## config.mk

```make
export PLATFORM = ihp-sg13g2
export DESIGN_NAME = simmem_delay_releaser
export DESIGN_NICKNAME = d
export VERILOG_FILES = /design/src/rtl/simmem_delay_releaser.sv
export SDC_FILE = /design/constraint.sdc
export NUM_CORES = 1
export LEC_CHECK = 0
export BUFFER_PORTS_ARGS = -buffer_cell sg13g2_buf_2
export CAP_MARGIN = 0
export CORE_UTILIZATION = 37
export DETAILED_ROUTE_END_ITERATION = 10
export PLACE_DENSITY = 0.52
export SYNTH_ARGS = -nofsm -noshare
export SYNTH_HDL_FRONTEND = slang
export SYNTH_SLANG_ARGS = --single-unit
```

## constraint.sdc

```tcl
create_clock -name clk_i -period 2.15 [get_ports clk_i]
set_input_delay 0.215 -clock clk_i [delete_from_list [all_inputs] [get_ports clk_i]]
set_output_delay 0.215 -clock clk_i [all_outputs]
set_load 0.02 [all_outputs]
```

## src/rtl/simmem_delay_releaser.sv

```systemverilog
// Per-ID response release scheduler: slot table of delayed descriptors driving per-ID release enables.
// Optional occupancy output enabled by SIMMEM_DELAY_RELEASER_OCCUPANCY_EN.
module simmem_delay_releaser #(
  parameter int unsigned IDWidth    = 4,
  parameter int unsigned NumSlots   = 8,
  parameter int unsigned DelayWidth = 8
) (
  input  logic                      clk_i,
  input  logic                      rst_ni,
  input  logic                      req_valid_i,
  output logic                      req_ready_o,
  input  logic [IDWidth-1:0]        req_id_i,
  input  logic [DelayWidth-1:0]     req_delay_i,
  output logic [(2**IDWidth)-1:0]   release_en_o,
`ifdef SIMMEM_DELAY_RELEASER_OCCUPANCY_EN
  output logic [$clog2(NumSlots+1)-1:0] occupancy_o,
`endif
  input  logic                      done_valid_i,
  input  logic [IDWidth-1:0]        done_id_i
);

  localparam int unsigned SlotIdxW = (NumSlots > 1) ? $clog2(NumSlots) : 1;
  localparam int unsigned NumIds   = 2**IDWidth;

  typedef struct packed {
    logic                  valid;
    logic [IDWidth-1:0]    id;
    logic [DelayWidth-1:0] cnt;
  } slot_t;

  slot_t                slot_q [NumSlots];
  logic [NumSlots-1:0]  matured;
  logic                 free_found;
  logic [SlotIdxW-1:0]  free_idx;
  logic                 done_found;
  logic [SlotIdxW-1:0]  done_idx;
  logic                 accept;
  logic                 done_hit;

  // Matured flags and release vector come from registered state only.
  always_comb begin
    matured      = '0;
    release_en_o = '0;
    for (int i = 0; i < NumSlots; i++) begin
      matured[i] = slot_q[i].valid && (slot_q[i].cnt == '0);
      if (matured[i]) begin
        release_en_o[slot_q[i].id] = 1'b1;
      end
    end
  end

  // Lowest-index free slot and lowest-index matured slot matching the done ID.
  always_comb begin
    free_found = 1'b0;
    free_idx   = '0;
    done_found = 1'b0;
    done_idx   = '0;
    for (int i = 0; i < NumSlots; i++) begin
      if (!free_found && !slot_q[i].valid) begin
        free_found = 1'b1;
        free_idx   = SlotIdxW'(i);
      end
      if (!done_found && matured[i] && (slot_q[i].id == done_id_i)) begin
        done_found = 1'b1;
        done_idx   = SlotIdxW'(i);
      end
    end
  end

  assign req_ready_o = free_found;
  assign accept      = req_valid_i && free_found;
  assign done_hit    = done_valid_i && done_found;

  // Accept targets a free slot and done targets a valid one, so they never collide.
  always_ff @(posedge clk_i or negedge rst_ni) begin
    if (!rst_ni) begin
      for (int i = 0; i < NumSlots; i++) begin
        slot_q[i] <= '0;
      end
    end else begin
      for (int i = 0; i < NumSlots; i++) begin
        if (accept && (free_idx == SlotIdxW'(i))) begin
          slot_q[i].valid <= 1'b1;
          slot_q[i].id    <= req_id_i;
          slot_q[i].cnt   <= req_delay_i;
        end else if (done_hit && (done_idx == SlotIdxW'(i))) begin
          slot_q[i].valid <= 1'b0;
        end else if (slot_q[i].valid && (slot_q[i].cnt != '0)) begin
          slot_q[i].cnt <= slot_q[i].cnt - DelayWidth'(1);
        end
      end
    end
  end

`ifdef SIMMEM_DELAY_RELEASER_OCCUPANCY_EN
  localparam int unsigned OccW = $clog2(NumSlots+1);
  logic [OccW-1:0] occupancy_q;

  // Simultaneous accept and free leave the count unchanged.
  always_ff @(posedge clk_i or negedge rst_ni) begin
    if (!rst_ni) begin
      occupancy_q <= '0;
    end else if (accept && !done_hit) begin
      occupancy_q <= occupancy_q + OccW'(1);
    end else if (!accept && done_hit) begin
      occupancy_q <= occupancy_q - OccW'(1);
    end
  end

  assign occupancy_o = occupancy_q;
`endif

endmodule

```

==> summary.md <==
| Metric | Value |
|---|---|
| Critical register-to-register path startpoint | `slot_q[90]` |
| Failing checks | `fanout limit` |
| Core Area | `33600 sq um` |
| Port bufs | `36` |
| Vias in the first global route | `6272` |
| Post-synthesis mux area share | `4.98%` |
| Die Span X | `221 microns` |
| FP Rows | `48` |
| Global-route usage over all layers | `8.41%` |
| Footprint of the multi-input gates | `6740 sq um` |
| Initial antenna violation count | `0` |
| Worst setup SP type | `flip-flop` |
| Worst vdd ir | `0.00510 V` |
| Critical Path RT | `1.93 ns` |
| Sequential fraction of the synthesis area | `39.9%` |
| ANT nets after route | `0` |
| Yosys reg bits | `104` |
| Number of distinct library cells after synthesis | `35` |
| I/O pin count | `37` |
| Routed len/inst | `34.0 microns` |
| Post-synthesis compound-gate area fraction | `13.1%` |
| Hold Slack | `0.163 ns` |
| DR iter-0 viols | `547` |
| Syn Inst Count | `871` |
| Clock Latency Late Sink | `0.30 ns` |
| H-Tree Depth | `4` |
| First-pass GRT wire length | `45200 microns` |
| Final Util | `40.3%` |
| Rel. slew slack | `79.4%` |
| Global route overflow | `0` |
| Diodes inserted | `0` |
| Yosys warns | `1` |
| Final Hold Vio Count | `0` |
| Clock slew at reported path FFs | `0.03 ns` |
| Drt pass-1 iters | `4` |
| RSZ-0062 raised after global routing | `no` |
| Largest net degree at the start of global routing | `17` |
| XOR/XNOR share of the synthesized area | `6.03%` |
| Root Driver | `buf_8` |
| Max-slew violation count | `0` |
| Nets | `912` |
| Largest register by flop count | `slot_q` |
| Number of remaining DRC errors | `0` |
| Commonest non-fill, non-tap cell in the layout | `dfrbpq_1` |
| Dpl cells | `873` |
| Crit end category | `output pin` |
| Final min period | `2.02 ns` |
| Top FF cell, synth | `dfrbpq_1` |
| Max reg flops | `104` |
| Die ar. | `48700 sq um` |
| FMAX | `495 MHz` |
| P&R area growth vs syn | `6.27%` |
| Register Area | `5090 sq um` |
| Syn nets | `891` |
| Die height | `221 microns` |
| Setup CP Type | `flip-flop to output pin` |
| Crit share post-route | `94.0%` |
| Max-fanout violation count | `1` |
| Busiest grt layer | `Metal2` |
| Worst-Margin Slew | `0.516 ns` |
| Metal2 Use GR | `18.6%` |
| CP Launch Point | `slot_q[0]` |
| DRT Wirelength | `30600 microns` |
| Status | `complete, but fails checks` |
| Most frequent cells in the layout | `104 x dfrbpq_1, 79 x nand2_1, 67 x nor2_1, 59 x o21ai_1, 54 x inv_1` |
| Hpwl dp | `23000 microns` |
| Setup bufs post-CTS | `0` |
| Worst-path fanout max | `5` |
| CTS sink count | `104` |
| Metal4 Resource Use GR | `0.0271%` |
| GP Congestion | `0.536` |
| MaxCap Viol Count | `0` |
| Finished Layout Cells | `898` |
| Setup TNS | `0 ns` |
| Fill cell count | `2117` |
| Tapcells inserted | `0` |
| Crit path DAT | `1.80 ns` |
| Inserted Clock Buffers | `17` |
| Mapped Area | `12800 sq um` |
| Avg Cell Area, Syn | `14.7 sq um` |
| Simple-gate area share of the yosys netlist | `28.6%` |
| Clock Path Buffers | `2` |
| CTS tree | `built` |
| DR vias/cell | `6.96` |
| Pwr dens | `565 nW/um^2` |
| Leakage | `1320 nW` |
| Worst Skew | `0.00301 ns` |
| Setup violators final | `0` |
| Biggest regs | `slot_q: 104 flops` |
| Initial Util | `38.0%` |
| Vias post-DR | `6250` |
| Main combinational cell family by area after synthesis | `simple AND/OR/NAND/NOR gates` |
| Worst Hold Class | `primary input to async pin` |
| Proportion of layout cells with a drive suffix above 1 | `8.46%` |
| Metal3 Use GR | `15.3%` |
-- power by group --
group	internal [mW]	switching, mW
registers	3.58	0.498
clock network	1.13	0.603
logic	0.847	1.01
total	5.55	2.11
-- layout make-up --
class	count	share of cell area, %
clock inverter	8	0.321
multi-input combinational	639	49.7
inverter	46	1.85
clock buffer	17	5.53
timing repair buffer	84	5.07
sequential	104	37.6
-- repair_timing --
item                                    in CTS  in global routing
endpoints found under the setup margin       0                  2
gates resized for setup                      0                  1
hold buffers                                 0                  0
-- synth_stat cells, drive strengths merged, types with 14 or more instances --
library cell / number / share of area (%)
nand2b: 19 / 1.4
nor2: 69 / 4.0
dfrbpq: 104 / 40
nor4: 26 / 2.6
buf: 82 / 5.4
nor2b: 23 / 1.6
a22oi: 24 / 2.0
a221oi: 27 / 3.1
xnor2: 39 / 4.4
xor2: 14 / 1.6
and2: 24 / 1.7
nand3: 28 / 2.0
a21oi: 42 / 3.0
inv: 46 / 2.0
mux2: 35 / 5.0
nand4: 26 / 2.2
o21ai: 59 / 4.2
nor3: 52 / 4.2
nand2: 80 / 4.6
-- layer usage --
layer | wire length [microns] | vias to the layer above
Metal5 | 18 | -
Metal2 | 14500 | 2925
Metal1 | - | 3166
Metal4 | 822 | 8
Metal3 | 15200 | 151
-- path summary, 6_finish.rpt --
| kind | to | slack [ns] | cells after the start |
|---|---|---|---|
| worst max-delay path | release_en_o[6] | 0.13 | 6 |
| worst min-delay path | slot_q[14] | 0.16 | 1 |
| worst max register to register | slot_q[65] | 0.47 | 8 |
| worst min register to register | slot_q[85] | 0.29 | 2 |
| max in group asynchronous | slot_q[80] | 1.36 | 4 |
| min in group clk_i | slot_q[7] | 0.17 | 3 |
-- logic make-up (layout without fill, tap and decap cells) --
logic type,after synthesis,after routing
simple gates,391,391
compound gates,160,160
buf+inv,128,155
flops,104,104
xor+xnor,53,53
mux,35,35
-- metrics by stage --
step / total power, mW / setup WS [ns] / area, sq um
CTS: 7.68 / 0.134 / 13600
detailed placement: 5.93 / 0.484 / 12800
global placement: 5.93 / 0.502 / 12800
finish: 7.67 / 0.130 / 13600
floorplan: 5.50 / 0.842 / 12800
global route: 8.05 / 0.0128 / 13600
-- critical path, cell delays in order (launching register included) --
cell and delay [ns]:
dfrbpq_1 0.21, nor4_2 0.23, nand4_1 0.34, nor3_2 0.28, a221oi_1 0.17, nand4_1 0.14, buf_2 0.13
Power figures use the tool's default switching activity.
